This design was run with modified .lib files in place of the original ASAP7 PDK's. Gate delays, capacitances and power were changed (see the excerpt below), so these are not the results of the original ASAP7. The PDK's .lef, .gds and wire RC files are unchanged.

File: src/rtl/stage_wb_if.sv
// MEM/ID-to-WB connection bundle for the write-back stage.
// The master side is the rest of the pipeline; the slave side is stage_wb.
interface stage_wb_if #(
  parameter int unsigned COUNT_WIDTH = 16
);
  logic                   stall;
  logic                   valid_in;
  logic [2:0]             dest_in;
  logic                   load_regfile_in;
  logic                   load_cc_in;
  logic [1:0]             wb_sel_in;
  logic [15:0]            alu_in;
  logic [15:0]            mem_in;
  logic [15:0]            pc_in;
  logic                   addr_lsb_in;
  logic [2:0]             id_sr1;
  logic [2:0]             id_sr2;
  logic [2:0]             regfile_dest;
  logic [15:0]            regfile_data;
  logic                   regfile_load;
  logic [15:0]            stage_WB_regfile_data;
  logic                   forward_ID_A_mux_sel;
  logic                   forward_ID_B_mux_sel;
  logic [2:0]             cc_out;
  logic [COUNT_WIDTH-1:0] retired_count;

  modport master (
    output stall, valid_in, dest_in, load_regfile_in, load_cc_in, wb_sel_in,
           alu_in, mem_in, pc_in, addr_lsb_in, id_sr1, id_sr2,
    input  regfile_dest, regfile_data, regfile_load, stage_WB_regfile_data,
           forward_ID_A_mux_sel, forward_ID_B_mux_sel, cc_out, retired_count
  );

  modport slave (
    input  stall, valid_in, dest_in, load_regfile_in, load_cc_in, wb_sel_in,
           alu_in, mem_in, pc_in, addr_lsb_in, id_sr1, id_sr2,
    output regfile_dest, regfile_data, regfile_load, stage_WB_regfile_data,
           forward_ID_A_mux_sel, forward_ID_B_mux_sel, cc_out, retired_count
  );
endinterface

File: src/rtl/stage_wb.sv
// LC-3b write-back stage: MEM/WB register, result formatting, register-file
// write port, condition codes, ID forwarding selects and retired counter.
module stage_wb #(
  parameter int unsigned COUNT_WIDTH = 16
) (
  input  logic      clk,
  input  logic      rst,
  stage_wb_if.slave bus
);

  logic                   valid_q;
  logic [2:0]             dest_q;
  logic                   load_rf_q;
  logic                   load_cc_q;
  logic [1:0]             wb_sel_q;
  logic [15:0]            alu_q;
  logic [15:0]            mem_q;
  logic [15:0]            pc_q;
  logic                   addr_lsb_q;
  logic [2:0]             cc_q;
  logic [2:0]             cc_d;
  logic [COUNT_WIDTH-1:0] count_q;
  logic [COUNT_WIDTH-1:0] count_d;

  logic [7:0]  byte_sel;
  logic [15:0] result;
  logic        rf_load;
  logic        retire;

  always_comb begin
    byte_sel = addr_lsb_q ? mem_q[15:8] : mem_q[7:0];
    result   = alu_q;
    unique case (wb_sel_q)
      2'd0: result = alu_q;
      2'd1: result = mem_q;
      2'd2: result = {{8{byte_sel[7]}}, byte_sel};
      2'd3: result = pc_q;
    endcase
  end

  assign rf_load = valid_q & load_rf_q;
  // CC and counter act on the instruction leaving WB, not the one entering.
  assign retire  = valid_q & ~bus.stall;

  always_comb begin
    cc_d    = cc_q;
    count_d = count_q;
    if (retire && load_cc_q) begin
      cc_d[2] = result[15];
      cc_d[1] = (result == 16'h0000);
      cc_d[0] = ~result[15] & (result != 16'h0000);
    end
    if (retire) begin
      count_d = count_q + 1'b1;
    end
  end

  always_ff @(posedge clk or posedge rst) begin
    if (rst) begin
      valid_q    <= 1'b0;
      dest_q     <= 3'd0;
      load_rf_q  <= 1'b0;
      load_cc_q  <= 1'b0;
      wb_sel_q   <= 2'd0;
      alu_q      <= 16'h0000;
      mem_q      <= 16'h0000;
      pc_q       <= 16'h0000;
      addr_lsb_q <= 1'b0;
      cc_q       <= 3'b010;
      count_q    <= '0;
    end else if (!bus.stall) begin
      valid_q    <= bus.valid_in;
      dest_q     <= bus.dest_in;
      load_rf_q  <= bus.load_regfile_in;
      load_cc_q  <= bus.load_cc_in;
      wb_sel_q   <= bus.wb_sel_in;
      alu_q      <= bus.alu_in;
      mem_q      <= bus.mem_in;
      pc_q       <= bus.pc_in;
      addr_lsb_q <= bus.addr_lsb_in;
      cc_q       <= cc_d;
      count_q    <= count_d;
    end
  end

  assign bus.regfile_dest          = dest_q;
  assign bus.regfile_data          = result;
  assign bus.regfile_load          = rf_load;
  assign bus.stage_WB_regfile_data = result;
  assign bus.forward_ID_A_mux_sel  = rf_load & (dest_q == bus.id_sr1);
  assign bus.forward_ID_B_mux_sel  = rf_load & (dest_q == bus.id_sr2);
  assign bus.cc_out                = cc_q;
  assign bus.retired_count         = count_q;

endmodule

File: src/flat_wrapper.sv
// flat-port wrapper written by rule: the top's interface ports become plain ports
module stage_wb_flat 
#(
  parameter int unsigned COUNT_WIDTH = 16
)
  (clk, rst, bus_stall, bus_valid_in, bus_dest_in, bus_load_regfile_in, bus_load_cc_in, bus_wb_sel_in, bus_alu_in, bus_mem_in, bus_pc_in, bus_addr_lsb_in, bus_id_sr1, bus_id_sr2, bus_regfile_dest, bus_regfile_data, bus_regfile_load, bus_stage_WB_regfile_data, bus_forward_ID_A_mux_sel, bus_forward_ID_B_mux_sel, bus_cc_out, bus_retired_count);
  stage_wb_if #(.COUNT_WIDTH(COUNT_WIDTH)) bus_i ();
  input  logic clk;
  input  logic rst;
  input wire logic [$bits(bus_i.stall)-1:0] bus_stall;
  input wire logic [$bits(bus_i.valid_in)-1:0] bus_valid_in;
  input wire logic [$bits(bus_i.dest_in)-1:0] bus_dest_in;
  input wire logic [$bits(bus_i.load_regfile_in)-1:0] bus_load_regfile_in;
  input wire logic [$bits(bus_i.load_cc_in)-1:0] bus_load_cc_in;
  input wire logic [$bits(bus_i.wb_sel_in)-1:0] bus_wb_sel_in;
  input wire logic [$bits(bus_i.alu_in)-1:0] bus_alu_in;
  input wire logic [$bits(bus_i.mem_in)-1:0] bus_mem_in;
  input wire logic [$bits(bus_i.pc_in)-1:0] bus_pc_in;
  input wire logic [$bits(bus_i.addr_lsb_in)-1:0] bus_addr_lsb_in;
  input wire logic [$bits(bus_i.id_sr1)-1:0] bus_id_sr1;
  input wire logic [$bits(bus_i.id_sr2)-1:0] bus_id_sr2;
  output wire logic [$bits(bus_i.regfile_dest)-1:0] bus_regfile_dest;
  output wire logic [$bits(bus_i.regfile_data)-1:0] bus_regfile_data;
  output wire logic [$bits(bus_i.regfile_load)-1:0] bus_regfile_load;
  output wire logic [$bits(bus_i.stage_WB_regfile_data)-1:0] bus_stage_WB_regfile_data;
  output wire logic [$bits(bus_i.forward_ID_A_mux_sel)-1:0] bus_forward_ID_A_mux_sel;
  output wire logic [$bits(bus_i.forward_ID_B_mux_sel)-1:0] bus_forward_ID_B_mux_sel;
  output wire logic [$bits(bus_i.cc_out)-1:0] bus_cc_out;
  output wire logic [$bits(bus_i.retired_count)-1:0] bus_retired_count;
  assign bus_i.stall = bus_stall;
  assign bus_i.valid_in = bus_valid_in;
  assign bus_i.dest_in = bus_dest_in;
  assign bus_i.load_regfile_in = bus_load_regfile_in;
  assign bus_i.load_cc_in = bus_load_cc_in;
  assign bus_i.wb_sel_in = bus_wb_sel_in;
  assign bus_i.alu_in = bus_alu_in;
  assign bus_i.mem_in = bus_mem_in;
  assign bus_i.pc_in = bus_pc_in;
  assign bus_i.addr_lsb_in = bus_addr_lsb_in;
  assign bus_i.id_sr1 = bus_id_sr1;
  assign bus_i.id_sr2 = bus_id_sr2;
  assign bus_regfile_dest = bus_i.regfile_dest;
  assign bus_regfile_data = bus_i.regfile_data;
  assign bus_regfile_load = bus_i.regfile_load;
  assign bus_stage_WB_regfile_data = bus_i.stage_WB_regfile_data;
  assign bus_forward_ID_A_mux_sel = bus_i.forward_ID_A_mux_sel;
  assign bus_forward_ID_B_mux_sel = bus_i.forward_ID_B_mux_sel;
  assign bus_cc_out = bus_i.cc_out;
  assign bus_retired_count = bus_i.retired_count;
  stage_wb #(.COUNT_WIDTH(COUNT_WIDTH)) u_core (.clk(clk), .rst(rst), .bus(bus_i));
endmodule
File: config.mk
export PLATFORM = asap7
export DESIGN_NAME = stage_wb_flat
export DESIGN_NICKNAME = d
export VERILOG_FILES = /design/src/rtl/stage_wb_if.sv /design/src/rtl/stage_wb.sv /design/src/flat_wrapper.sv
export SDC_FILE = /design/constraint.sdc
export NUM_CORES = 1
export LEC_CHECK = 0
export BC_NLDM_LIB_FILES = /design/modified/asap7sc7p5t_AO_RVT_FF_nldm_211120.lib /design/modified/asap7sc7p5t_INVBUF_RVT_FF_nldm_220122.lib /design/modified/asap7sc7p5t_OA_RVT_FF_nldm_211120.lib /design/modified/asap7sc7p5t_SIMPLE_RVT_FF_nldm_211120.lib /design/modified/asap7sc7p5t_SEQ_RVT_FF_nldm_220123.lib
export BUFFER_PORTS_ARGS = -buffer_cell BUFx2_ASAP7_75t_R
export CAP_MARGIN = 10
export CORE_MARGIN = 3
export CORE_UTILIZATION = 45
export CORNER = BC
export CTS_BUF_LIST = BUFx8_ASAP7_75t_R BUFx16f_ASAP7_75t_R
export DETAILED_ROUTE_END_ITERATION = 16
export PLACE_DENSITY = 0.71
export SYNTH_ARGS = -nofsm -noshare
export SYNTH_HDL_FRONTEND = slang
export SYNTH_SLANG_ARGS = --single-unit
File: constraint.sdc
# times in ps, capacitances in fF
create_clock -name clk -period 481 [get_ports clk]
set_clock_uncertainty 5 [all_clocks]
set_input_delay 96.2 -clock clk [delete_from_list [all_inputs] [get_ports clk]]
set_output_delay 96.2 -clock clk [all_outputs]
set_load 1 [all_outputs]
File: asap7_excerpts/config.mk
# Excerpt of asap7/config.mk
# The design's config.mk overrides what is set with ?=.
export DONT_USE_CELLS          = *x1p*_ASAP7* *xp*_ASAP7*
export DONT_USE_CELLS          += SDF* ICG*
export IO_PLACER_H             ?= M4
export IO_PLACER_V             ?= M5
export MIN_ROUTING_LAYER       ?= M2
export MIN_CLK_ROUTING_LAYER   ?= M4
export MAX_ROUTING_LAYER       ?= M7
File: asap7_excerpts/tech.lef
# Excerpt of asap7/lef/asap7_tech_1x_201209.lef
LAYER M2
  TYPE ROUTING ;
  DIRECTION HORIZONTAL ;
  WIDTH 0.018 ;
  PITCH 0.045 0.036 ;
END M2
LAYER M3
  TYPE ROUTING ;
  DIRECTION VERTICAL ;
  PITCH 0.036 ;
  WIDTH 0.018 ;
END M3
LAYER M4
  TYPE ROUTING ;
  DIRECTION HORIZONTAL ;
  PITCH 0.048 ;
  WIDTH 0.024 ;
END M4
LAYER M5
  TYPE ROUTING ;
  DIRECTION VERTICAL ;
  PITCH 0.048 ;
  WIDTH 0.024 ;
END M5
LAYER M6
  TYPE ROUTING ;
  DIRECTION HORIZONTAL ;
  PITCH 0.064 ;
  WIDTH 0.032 ;
END M6
LAYER M7
  TYPE ROUTING ;
  DIRECTION VERTICAL ;
  PITCH 0.064 ;
  WIDTH 0.032 ;
  TYPE ROUTING ;
  DIRECTION VERTICAL ;
END M7
# Excerpt of asap7/lef/asap7sc7p5t_28_R_1x_220121a.lef
SITE asap7sc7p5t
  CLASS CORE ;
  SIZE 0.054 BY 0.270 ;
END asap7sc7p5t
File: asap7_excerpts/setRC.tcl
# Excerpt of asap7/setRC.tcl
# Resistance in kohm and capacitance in fF, per um of wire. Final timing uses extracted values instead.
set_layer_rc -layer M2 -resistance 4.62311E-02 -capacitance 1.84542E-01
set_layer_rc -layer M3 -resistance 3.63251E-02 -capacitance 1.53955E-01
set_layer_rc -layer M4 -resistance 2.03083E-02 -capacitance 1.89434E-01
set_layer_rc -layer M5 -resistance 1.93005E-02 -capacitance 1.71593E-01
set_layer_rc -layer M6 -resistance 1.18619E-02 -capacitance 1.76146E-01
set_layer_rc -layer M7 -resistance 1.25311E-02 -capacitance 1.47030E-01
set_wire_rc -signal -resistance 3.23151E-02 -capacitance 1.73323E-01
set_wire_rc -clock -resistance 5.13971E-02 -capacitance 1.44549E-01
File: asap7_excerpts/modified/cells.lib
/* Modified .lib (not the original ASAP7 values) */
/* An excerpt, not the whole library; the values are the modified ones that the flow read. It holds,
   for a selection of cell families, the type with the most total area after synthesis (run 1). Some
   cells of the worst setup path after layout (run 1) are included. Delay tables are given for some
   arcs of that path, cut to the rows and columns near its slews and loads. The other tables are
   samples, cut to their first index points. All files have the units and conditions of the first.
   Other cells, attributes and tables are omitted. */
/* /design/modified/asap7sc7p5t_AO_RVT_FF_nldm_211120.lib (modified) */
library (asap7sc7p5t_AO_RVT_FF_nldm_211120) {
  delay_model : table_lookup;
  capacitive_load_unit (1,ff);
  leakage_power_unit : "1pW";
  time_unit : "1ps";
  voltage_unit : "1V";
  nom_voltage : 0.77;
  lu_table_template (delay_template_7x7_x1) {
    variable_1 : input_net_transition;
    variable_2 : total_output_net_capacitance;
  }
  cell (AO21x1_ASAP7_75t_R) {
    area : 0.08748;
    leakage_power () {
      value : 60.6912;
    }
    pin (Y) {
      direction : output;
      function : "(A1 * A2) + (B)";
      max_capacitance : 46.08;
      timing () {
        related_pin : "A2";
        timing_sense : positive_unate;
        timing_type : combinational;
        cell_fall (delay_template_7x7_x1) {
          index_1 ("20, 40, 80");
          index_2 ("1.44, 2.88");
          values ( \
            "27.3601, 32.6341", \
            "32.5619, 37.8892", \
            "40.1254, 45.6341" \
          );
        }
      }
    }
    pin (A1) {
      direction : input;
      capacitance : 0.576607;
    }
    pin (A2) {
      direction : input;
      capacitance : 0.589781;
    }
    pin (B) {
      direction : input;
      capacitance : 0.590051;
    }
  }
}
/* /design/modified/asap7sc7p5t_INVBUF_RVT_FF_nldm_220122.lib (modified) */
library (asap7sc7p5t_INVBUF_RVT_FF_nldm_211120) {
  lu_table_template (delay_template_7x7_x1) {
    variable_1 : input_net_transition;
    variable_2 : total_output_net_capacitance;
  }
  cell (BUFx2_ASAP7_75t_R) {
    area : 0.0729;
    leakage_power () {
      value : 110.463;
    }
    pin (Y) {
      direction : output;
      function : "A";
      max_capacitance : 92.16;
    }
    pin (A) {
      direction : input;
      capacitance : 0.525108;
    }
  }
  cell (BUFx3_ASAP7_75t_R) {
    area : 0.08748;
    pin (Y) {
      direction : output;
      function : "A";
      max_capacitance : 92.16;
      timing () {
        related_pin : "A";
        timing_sense : positive_unate;
        timing_type : combinational;
        cell_rise (delay_template_7x7_x1) {
          index_1 ("20, 40, 80");
          index_2 ("23.04, 46.08, 92.16");
          values ( \
            "33.7891, 52.97, 91.2295", \
            "37.2792, 56.4703, 94.721", \
            "41.8761, 61.0716, 99.4558" \
          );
        }
      }
    }
    pin (A) {
      direction : input;
      capacitance : 0.631097;
    }
  }
  cell (INVx1_ASAP7_75t_R) {
    area : 0.04374;
    leakage_power () {
      value : 48.5981;
    }
    pin (Y) {
      direction : output;
      function : "!A";
      max_capacitance : 46.08;
      timing () {
        related_pin : "A";
        timing_sense : negative_unate;
        timing_type : combinational;
        cell_rise (delay_template_7x7_x1) {
          index_1 ("5, 10, 20");
          index_2 ("0.72, 1.44");
          values ( \
            "5.0451, 6.96343", \
            "6.48081, 8.59696", \
            "8.51261, 11.3235" \
          );
        }
      }
    }
    pin (A) {
      direction : input;
      capacitance : 0.758925;
    }
  }
}
/* /design/modified/asap7sc7p5t_OA_RVT_FF_nldm_211120.lib (modified) */
library (asap7sc7p5t_OA_RVT_FF_nldm_211120) {
  lu_table_template (delay_template_7x7_x1) {
    variable_1 : input_net_transition;
    variable_2 : total_output_net_capacitance;
  }
  power_lut_template (power_template_7x7_x1) {
    variable_1 : input_transition_time;
    variable_2 : total_output_net_capacitance;
  }
  cell (OA21x2_ASAP7_75t_R) {
    area : 0.10206;
    leakage_power () {
      value : 184.693;
    }
    pin (Y) {
      direction : output;
      function : "(A1 * B) + (A2 * B)";
      max_capacitance : 92.16;
      timing () {
        related_pin : "A1";
        timing_sense : positive_unate;
        timing_type : combinational;
        cell_rise (delay_template_7x7_x1) {
          index_1 ("5, 10, 20");
          index_2 ("1.44, 2.88, 5.76");
          values ( \
            "14.6755, 17.05, 21.1172", \
            "16.0468, 18.4218, 22.4859", \
            "18.6759, 21.0265, 25.0823" \
          );
        }
      }
      internal_power () {
        related_pin : "B";
        when : "(!A1 * A2)";
        rise_power (power_template_7x7_x1) {
          index_1 ("5, 10, 20");
          index_2 ("1.44, 2.88, 5.76");
          values ( \
            "0.218889, 0.229019, 0.240307", \
            "0.212941, 0.222399, 0.234286", \
            "0.208147, 0.214914, 0.219083" \
          );
        }
      }
    }
    pin (A1) {
      direction : input;
      capacitance : 0.60599;
    }
    pin (A2) {
      direction : input;
      capacitance : 0.63552;
    }
    pin (B) {
      direction : input;
      capacitance : 0.623595;
    }
  }
}
/* /design/modified/asap7sc7p5t_SIMPLE_RVT_FF_nldm_211120.lib (modified) */
library (asap7sc7p5t_SIMPLE_RVT_FF_nldm_250407) {
  lu_table_template (delay_template_7x7) {
    variable_1 : input_net_transition;
    variable_2 : total_output_net_capacitance;
  }
  power_lut_template (power_template_7x7) {
    variable_1 : input_transition_time;
    variable_2 : total_output_net_capacitance;
  }
  cell (AND2x2_ASAP7_75t_R) {
    area : 0.08748;
    cell_leakage_power : 68.5421;
    leakage_power () {
      value : 68.5421;
    }
    pin (Y) {
      direction : output;
      function : "(A * B)";
      max_capacitance : 92.16;
      timing () {
        related_pin : "A";
        timing_sense : positive_unate;
        timing_type : combinational;
        cell_rise (delay_template_7x7) {
          index_1 ("5, 10");
          index_2 ("1.44, 2.88, 5.76");
          values ( \
            "14.8064, 17.3417, 21.7151", \
            "15.7947, 18.3276, 22.6952" \
          );
        }
      }
    }
    pin (A) {
      direction : input;
      capacitance : 0.667322;
    }
    pin (B) {
      direction : input;
      capacitance : 0.680873;
    }
  }
  cell (NAND2x1_ASAP7_75t_R) {
    area : 0.08748;
    cell_leakage_power : 119.027;
    leakage_power () {
      value : 119.027;
    }
    pin (Y) {
      direction : output;
      function : "(!A) + (!B)";
      max_capacitance : 46.08;
      timing () {
        related_pin : "A";
        timing_sense : negative_unate;
        timing_type : combinational;
        cell_rise (delay_template_7x7) {
          index_1 ("5, 10");
          index_2 ("0.72, 1.44, 2.88");
          values ( \
            "9.07328, 11.4159, 15.9697", \
            "10.991, 13.3476, 17.9324" \
          );
        }
      }
      internal_power () {
        related_pin : "B";
        rise_power (power_template_7x7) {
          index_1 ("5, 10, 20");
          index_2 ("0.72, 1.44");
          values ( \
            "0.354819, 0.387932", \
            "0.323616, 0.352345", \
            "0.312585, 0.329771" \
          );
        }
      }
    }
    pin (A) {
      direction : input;
      capacitance : 1.24083;
    }
    pin (B) {
      direction : input;
      capacitance : 1.24263;
    }
  }
  cell (NOR2x1_ASAP7_75t_R) {
    area : 0.08748;
    cell_leakage_power : 67.4332;
    leakage_power () {
      value : 67.4332;
    }
    pin (Y) {
      direction : output;
      function : "(!A * !B)";
      max_capacitance : 46.08;
      timing () {
        related_pin : "B";
        timing_sense : negative_unate;
        timing_type : combinational;
        cell_fall (delay_template_7x7) {
          index_1 ("40, 80");
          index_2 ("2.88, 5.76");
          values ( \
            "26.8099, 38.2625", \
            "34.6505, 49.8232" \
          );
        }
      }
    }
    pin (A) {
      direction : input;
      capacitance : 1.02407;
    }
    pin (B) {
      direction : input;
      capacitance : 1.03794;
    }
  }
  cell (OR2x2_ASAP7_75t_R) {
    area : 0.08748;
    cell_leakage_power : 98.2551;
    leakage_power () {
      value : 98.2551;
    }
    pin (Y) {
      direction : output;
      function : "(A) + (B)";
      max_capacitance : 92.16;
      timing () {
        related_pin : "B";
        timing_sense : positive_unate;
        timing_type : combinational;
        cell_fall (delay_template_7x7) {
          index_1 ("5, 10, 20");
          index_2 ("1.44, 2.88");
          values ( \
            "21.417, 24.6474", \
            "23.3847, 26.6208", \
            "27.3833, 30.6013" \
          );
        }
      }
    }
    pin (A) {
      direction : input;
      capacitance : 0.614307;
    }
    pin (B) {
      direction : input;
      capacitance : 0.612085;
    }
  }
  cell (TIEHIx1_ASAP7_75t_R) {
    area : 0.04374;
    cell_leakage_power : 0.717822;
    leakage_power () {
      value : 0.717822;
    }
    pin (H) {
      direction : output;
      function : "1";
    }
  }
  cell (XNOR2x2_ASAP7_75t_R) {
    area : 0.16038;
    cell_leakage_power : 230.004;
    leakage_power () {
      value : 230.004;
    }
    pin (Y) {
      direction : output;
      function : "(A * B) + (!A * !B)";
      max_capacitance : 92.16;
      timing () {
        related_pin : "A";
        timing_sense : non_unate;
        timing_type : combinational;
        cell_rise (delay_template_7x7) {
          index_1 ("5, 10");
          index_2 ("1.44, 2.88");
          values ( \
            "24.675, 27.3732", \
            "26.0499, 28.7546" \
          );
        }
      }
    }
    pin (A) {
      direction : input;
      capacitance : 1.02813;
    }
    pin (B) {
      direction : input;
      capacitance : 0.963623;
    }
  }
}
/* /design/modified/asap7sc7p5t_SEQ_RVT_FF_nldm_220123.lib (modified) */
library (asap7sc7p5t_SEQ_RVT_FF_nldm_220123) {
  lu_table_template (delay_template_7x7) {
    variable_1 : input_net_transition;
    variable_2 : total_output_net_capacitance;
  }
  power_lut_template (passive_power_template_7x1) {
    variable_1 : input_transition_time;
  }
  cell (DFFASRHQNx1_ASAP7_75t_R) {
    area : 0.37908;
    leakage_power () {
      value : 183.044;
    }
    pin (QN) {
      direction : output;
      function : "IQN";
      max_capacitance : 46.08;
      timing () {
        related_pin : "CLK";
        timing_sense : non_unate;
        timing_type : rising_edge;
        cell_rise (delay_template_7x7) {
          index_1 ("5, 10, 20");
          index_2 ("1.44, 2.88, 5.76");
          values ( \
            "68.8089, 78.7192, 95.1718", \
            "71.4017, 81.3168, 97.766", \
            "76.0056, 85.9199, 102.374" \
          );
        }
      }
    }
    pin (CLK) {
      direction : input;
      capacitance : 0.52831;
      internal_power () {
        when : "(!D * !RESETN * !SETN * !QN)";
        rise_power (passive_power_template_7x1) {
          index_1 ("5, 10");
          values ( \
            "0.48168, 0.47471" \
          );
        }
      }
    }
    pin (D) {
      direction : input;
      capacitance : 0.6546;
    }
    pin (RESETN) {
      direction : input;
      capacitance : 0.843054;
    }
    pin (SETN) {
      direction : input;
      capacitance : 1.22268;
    }
    ff (IQN,IQNN) {
      clear : "!SETN";
      clocked_on : "CLK";
      next_state : "!D";
      preset : "!RESETN";
    }
  }
}
The following results are with the modified .lib, not the original.
# Use of the excerpt's cells after synthesis (run 1)
[synth_cells_by_type]
columns = ["lib_cell", "n", "total_area_um2"]
rows = [
  ["DFFASRHQNx1", 76, 28.810],
  ["NAND2x1", 74, 6.474],
  ["OA21x2", 63, 6.430],
  ["BUFx2", 41, 2.989],
  ["INVx1", 46, 2.012],
  ["XNOR2x2", 9, 1.443],
  ["AND2x2", 12, 1.050],
  ["AO21x1", 12, 1.050],
  ["OR2x2", 10, 0.875],
  ["NOR2x1", 8, 0.700],
  ["BUFx3", 1, 0.087],
  ["TIEHIx1", 1, 0.044],
  ["other types (16)", 61, 7.829],
  ["all cells", 414, 59.793],
]

# Worst setup path after layout (run 1), arc by arc
# Extracted parasitics: loads include the wires, and delays are computed at the effective capacitance, not at the whole load.
[layout_path_start]
path_type = "flip-flop to output port"
launch_clk_at_ps = 36.4
[layout_path_arcs]
columns = ["lib_cell", "arc", "edges", "wire_delay_in_ps", "input_slew_ps", "fanout", "load_fF", "arc_delay_ps"]
rows = [
  ["DFFASRHQNx1", "CLK -> QN", "rise -> rise", 0.0, 11.1, 6, 5.66, 97.4],
  ["BUFx3", "A -> Y", "rise -> rise", 0.3, 74.8, 30, 28.20, 41.7],
  ["NOR2x1", "B -> Y", "rise -> fall", 2.6, 62.5, 8, 5.51, 43.3],
  ["AO21x1", "A2 -> Y", "fall -> fall", 0.4, 55.5, 2, 1.50, 35.7],
  ["OR2x2", "B -> Y", "fall -> fall", 0.1, 16.6, 2, 1.40, 25.9],
  ["BUFx2", "A -> Y", "fall -> fall", 0.1, 10.5, 1, 1.46, 14.3],
]
[layout_capture]
t_arrival_ps = 298.3
required_time_ps = 379.8
path_slack_ps = 81.5

The following results are with the modified .lib, not the original.
==> out/results.tsv, run 1 <==
stage	metric	value	unit
run_status	run status	finished, final reports clean	
place	Cells after DPL	656	
finish	n_diodes	0	
logic_synthesis	Cells after Synth	414	
finish	fraction of layout cells with a size suffix above 1	0.440	
grt	total grt overflow	0	
clock_tree	CTS tree	done	
place	Area after DPL	71.8	µm²
clock_tree	clock slew at reported path FFs	11	ps
timing	Final Critical Period	400	ps
finish	fill count	700	
logic_synthesis	combinational family with the most area after synthesis	compound AO/OA/AOI/OAI gates	
finish	commonest cells after routing, fill and taps aside	BUFx2, DFFASRHQNx1, TIEHIx1	
finish	footprint of the multi-input gates	25.7	µm²
finish	# nets final	651	
route	DR vias	4245	
logic_synthesis	simple logic cell fraction of the synthesized area	0.182	
clock_tree	CTS Buf Count	9	
route	antenna-violating nets left	0	
pwr	P per Cell Area	11900	nW/µm²
grt	Total GRT Usage	0.0566	
logic_synthesis	Mapped Area	59.8	µm²
job	Max-Cap Viols	0	
logic_synthesis	Adder-Cell Fraction of Synth Area	0	
timing	period utilisation layout	0.831	
timing	max-slew violations	0	
place	routability cong.	0.555	
die	Die Height	17.5	µm
timing	endpoints failing setup	0	
clock_tree	CTS Hold Bufs	0	
finish	Non-Filler Instances	671	
finish	post-route cell area	73.9	µm²
pwr	Max VDD drop	4.24	mV
grt	first-pass GRT wire length	2.17	mm
pwr	Final Power	0.880	mW
logic_synthesis	ys async rst share	1.00	
worst_hold_path	min-delay worst type	primary input to async pin	
place	IO Port Bufs	122	
clock_tree	# H-tree levels	3	
timing	Worst-Margin Slew	306	ps
logic_synthesis	syn_area_per_cell	0.144	µm²
route	Routed WL	1.46	mm
logic_synthesis	area fraction in compound gates after synthesis	0.202	
timing	Final Hold Fails	0	
finish	commonest non-fill, non-tap cell in the layout	BUFx2	
die	Initial Util	0.470	
timing	Slew HR	0.0434	
die	# IOs	123	
logic_synthesis	synth warn	1	
logic_synthesis	sequential cell area fraction in the yosys report	0.482	
clock_tree	number of gates resized after CTS	0	
clock_tree	Setup Fix Bufs, Post-CTS	0	
setup_path	crit-path max FO	30	
timing	final hold slack	55.6	ps
logic_synthesis	XOR/XNOR share of the synthesized area	0.0461	
route	Via-to-Cell Ratio	6.33	
setup_path	critical path class	flop to primary output	
die	Core Rows	41	
pwr	LEAKAGE	45.6	nW
route	1st-iter DRT viols	139	
timing	max frequency	2500	MHz
logic_synthesis	number of synthesized register bits	76	
clock_tree	Max Root-Sink Buffers	2	
clock_tree	Clock Sink Count	76	
finish	synthesis-to-layout area growth	23.6	%
route	DRC viols	0	
route	Detailed Routing Iterations Pass 1	4	
setup_path	Worst Setup Start Kind	flop	
timing	setup_tns	0	ps
setup_path	CP arrival	298	ps
finish	register area	28.8	µm²
die	Core Region	127	µm²
logic_synthesis	count of different cell masters after synthesis	28	
setup_path	critical path required time	380	ps
route	DR WL/cell	2.17	µm
die	Die W	17.5	µm
setup_path	Crit. End Element	primary output	
grt	vias in the first global route	4001	
die	Die Footprint	307	µm²
timing	RSZ-0062 raised after global routing	no	
clock_tree	Clk Tree Root Cell	BUFx8	
grt	largest net degree at the start of global routing	118	
place	HPWL Detailed	1.20	mm
clock_tree	Skew-Pair Late Insertion Delay	37	ps
logic_synthesis	Main synth FF type	DFFASRHQNx1	
worst max-delay path, stage by stage, from the launching register on:
cell and delay, ps:
DFFASRHQNx1 97, BUFx3 42, NOR2x1 43, AO21x1 36, OR2x2 26, BUFx2 14
final cells by class:
class | count | area share
Multi-Input combinational cell | 248 | 0.348
Sequential cell | 76 | 0.390
Clock inverter | 4 | 0.00276
Timing Repair Buffer | 128 | 0.128
Clock buffer | 11 | 0.0260
Tie cell | 76 | 0.0450
Inverter | 46 | 0.0274
Tap cell | 82 | 0.0324
stage by stage:
| step | utilization | setup slack [ps] |
|---|---|---|
| 2_1_floorplan | - | 82.4 |
| 3_3_place_gp | 0.564 | 83.8 |
| 3_5_place_dp | 0.564 | 79.8 |
| 4_1_cts | 0.580 | 81.9 |
| 5_1_grt | 0.580 | 71.4 |
| 6_report | 0.580 | 81.5 |
cells in the mapped netlist, types with 7 or more instances:
| cell | n | area share |
|---|---|---|
| NOR2x1 | 8 | 0.012 |
| DFFASRHQNx1 | 76 | 0.48 |
| AO21x1 | 12 | 0.018 |
| OAI21x1 | 7 | 0.014 |
| OR3x1 | 7 | 0.010 |
| AND2x2 | 12 | 0.018 |
| NAND2x1 | 74 | 0.11 |
| BUFx2 | 41 | 0.050 |
| XNOR2x2 | 9 | 0.024 |
| OR2x2 | 10 | 0.015 |
| OA211x2 | 12 | 0.023 |
| INVx1 | 46 | 0.034 |
| OA21x2 | 63 | 0.11 |
routing by layer:
metal | wire length [µm] | global-route usage
M2 | 497 | 0.113
M3 | 539 | 0.0857
M4 | 263 | 0.0463
M5 | 159 | 0.0408
M6 | 0 | 0
M7 | 0 | 0
state kept, by name, indices dropped and copies added, names as in the netlist:
register	flops
u_core.alu_q	16
u_core.bus.retired_count	16
u_core.mem_q	16
u_core.pc_q	16
u_core.bus.cc_out	3
u_core.bus.regfile_dest	3
u_core.wb_sel_q	2
u_core.addr_lsb_q	1
u_core.load_cc_q	1
u_core.load_rf_q	1
u_core.valid_q	1
cell families (layout without fill, tap and decap cells):
| kind of cell | Yosys count | count (layout) |
|---|---|---|
| AOI/OAI and AO/OA | 109 | 109 |
| xor gates and xnor gates | 17 | 17 |
| buffers and inverters | 89 | 189 |
| DFF | 76 | 76 |
| other | 1 | 76 |
| and+or+nand+nor | 122 | 122 |
where the power goes:
group          leakage (nW)  internal [mW]  switching, mW
clock                  2.27          0.141         0.0828
sequential             8.86          0.361         0.0351
combinational          34.4          0.160         0.0992
total                  45.6          0.663          0.217
worst paths after layout:
check / from / endpoint / slack [ps] / cells past startpoint
min reg2reg: u_core.bus.retired_count[15] / u_core.bus.retired_count[15] / 61 / 2
max reg2reg: u_core.bus.retired_count[0] / u_core.bus.retired_count[15] / 85 / 6
max: u_core.wb_sel_q[0] / bus_regfile_data[9] / 81 / 5
min in group clk: bus_mem_in[8] / u_core.mem_q[8] / 57 / 2
max in group asynchronous: rst / u_core.alu_q[5] / 327 / 3
min: rst / u_core.mem_q[9] / 56 / 2
Power figures use the tool's default switching activity.
==> inputs of run 2 (changes only) <==
PLACE_DENSITY = 0.73   (was 0.71)
clock period = 325 ps   (was 481 ps; I/O delays follow)
The following results are with the modified .lib, not the original.
==> run 2 against run 1 <==
Compared with the run above: the flow now finishes with violations (setup timing); clock-buffer cell count unchanged; via count increased by 4.1%; routed wire length increased by 5.3%; final cell count is 4.5% higher; design area up 5.3%; largest power group unchanged; critical endpoint is now u_core.bus.retired_count[15]; sequential cell count unchanged; die area did not move; clock power is 53% higher; sequential share of layout area decreased by 2.0 points; sequential power is 46% higher; utilization increased by 3.1 points.
==> out/results.tsv, run 2 (synthesis gave the netlist of run 1 again) <==
stage	metric	value	unit	change
run_status	run status	complete, but fails checks		
run_status	failing checks	setup timing		
timing	Slew HR	0.567		+0.524
place	IO Port Bufs	122		unchanged
clock_tree	CTS Buf Count	9		unchanged
die	# IOs	123		unchanged
finish	commonest non-fill, non-tap cell in the layout	BUFx2		
route	DRC viols	0		unchanged
timing	Worst-Margin Slew	138	ps	-168 ps
finish	fraction of layout cells with a size suffix above 1	0.480		+0.0401
grt	vias in the first global route	4086		+2.1%
setup_path	slowest CP cell	DFFASRHQNx1		
setup_path	crit-path max FO	3		-90%
timing	max-slew violations	0		unchanged
clock_tree	# H-tree levels	3		unchanged
place	Area after DPL	73.6	µm²	+2.5%
clock_tree	clock slew at reported path FFs	12	ps	about the same
worst_hold_path	min-delay worst type	primary input to async pin		
route	DR vias	4420		+4.1%
die	Die W	17.5	µm	unchanged
setup_path	CP arrival	338	ps	+40 ps
route	DR WL/cell	2.19	µm	+0.84%
finish	post-route cell area	77.9	µm²	+5.3%
clock_tree	CTS tree	done		
setup_path	Worst Setup Start Kind	flop		
die	Core Rows	41		unchanged
route	Detailed Routing Iterations Pass 1	4		unchanged
route	antenna-violating nets left	0		unchanged
place	routability cong.	0.575		+3.6%
setup_path	critical path required time	334	ps	-46 ps
timing	Final Critical Period	329	ps	
place	HPWL Detailed	1.26	mm	+4.3%
pwr	LEAKAGE	50.6	nW	+11%
clock_tree	Skew-Pair Late Insertion Delay	38	ps	about the same
place	DP Worst Slack	-17.5	ps	-97.3 ps
finish	synthesis-to-layout area growth	30.2	%	
clock_tree	Clock Sink Count	76		unchanged
route	Routed WL	1.54	mm	+5.3%
grt	Total GRT Usage	0.0597		+0.00312
grt	largest net degree at the start of global routing	77		-35%
grt	total grt overflow	0		unchanged
finish	fill count	687		-1.9%
setup_path	CP Cell Sequence	OR5x1 -> OR5x1 -> OR3x2 -> OR4x1 -> OR4x1 -> XNOR2x1		
clock_tree	Clk Tree Root Cell	BUFx8		
finish	commonest cells after routing, fill and taps aside	BUFx2, DFFASRHQNx1, TIEHIx1		
finish	n_diodes	0		unchanged
timing	RSZ-0062 raised after global routing	yes		
finish	final core utilization	0.611		+0.0310
route	1st-iter DRT viols	120		-14%
die	Die Height	17.5	µm	unchanged
timing	Final WS setup	-3.86	ps	-85.3 ps
route	Via-to-Cell Ratio	6.31		-0.33%
timing	Final Hold Fails	0		unchanged
setup_path	critical path's largest stage delay	72	ps	-25 ps
timing	final hold slack	23.1	ps	-32.6 ps
route	M3 wire length	600	µm	+11%
finish	# nets final	681		+4.6%
route	M2 Wirelength	517	µm	+4.0%
die	Initial Util	0.470		unchanged
setup_path	critical path class	flop to flop		
timing	period utilisation layout	1.01		
timing	max frequency	3040	MHz	
clock_tree	Max Root-Sink Buffers	2		unchanged
pwr	Max VDD drop	4.31	mV	+1.6%
setup_path	Crit. End Element	flop		
route	M4 WL	305	µm	+16%
die	Core Region	127	µm²	unchanged
job	Max-Cap Viols	0		unchanged
timing	endpoints failing setup	2		+2
pwr	P per Cell Area	17600	nW/µm²	+48%
grt	first-pass GRT wire length	2.27	mm	+4.5%
die	Die Footprint	307	µm²	unchanged
## run 2: report_power, final
group / internal [mW] / leakage, nW / total, mW / switching [mW]
combinational: 0.282 / 39.4 / 0.448 / 0.166
sequential: 0.534 / 8.86 / 0.579 / 0.0448
clock: 0.213 / 2.42 / 0.342 / 0.129
total: 1.03 / 50.6 / 1.37 / 0.340
## run 2: layout make-up
| class | instances | area, µm² | share of cell area |
|---|---|---|---|
| tap | 82 | 2.39 | 0.0307 |
| sequential | 76 | 28.8 | 0.370 |
| timing repair buffer | 158 | 13.0 | 0.167 |
| multi-input combinational | 248 | 26.1 | 0.335 |
| clock inverter | 4 | 0.292 | 0.00375 |
| clock buffer | 11 | 1.92 | 0.0247 |
| inverter | 46 | 2.04 | 0.0262 |
| tie | 76 | 3.32 | 0.0427 |
## run 2: final timing paths
path                                               from                            to  slack (ps)  cells after the start
min in group clk                          bus_mem_in[2]               u_core.mem_q[2]          24                      2
hold reg to reg            u_core.bus.retired_count[15]  u_core.bus.retired_count[15]          59                      2
hold / removal                                      rst   u_core.bus.retired_count[6]          23                      2
max in group asynchronous                           rst          u_core.bus.cc_out[1]         200                      2
setup reg to reg            u_core.bus.retired_count[1]  u_core.bus.retired_count[15]          -4                      6
setup / recovery            u_core.bus.retired_count[1]  u_core.bus.retired_count[15]          -4                      6
## run 2: critical path: cells and delay by family (launching register included)
kind | cells | cell delay (ps)
AND/OR/NAND/NOR | 5 | 213
flip-flops | 1 | 72
XOR/XNOR | 1 | 13
## run 2: stage by stage
step	power, mW	TNS, ps	cells
after CTS	1.36	-7.27	698
final	1.37	-6.27	701
after global routing	1.41	-30.1	701
after detailed placement	1.01	-35.3	674
after floorplan	0.875	-127	489
after global placement	1.01	-19.3	674
## run 2: routing by layer
metal / track usage / vias to the layer above / share of wire
M1: - / 1649 / -
M2: 0.117 / 2392 / 0.34
M3: 0.0947 / 303 / 0.39
M4: 0.0582 / 76 / 0.20
M5: 0.0299 / 0 / 0.074
M6: 0 / 0 / 0
M7: 0 / - / 0
## run 2: repair_timing
item,in CTS,in global routing
setup endpoints to repair,20,19
setup buffers,8,3
pin swaps,6,7
cloned,1,0
gates resized for setup,0,26
hold buffers,0,0
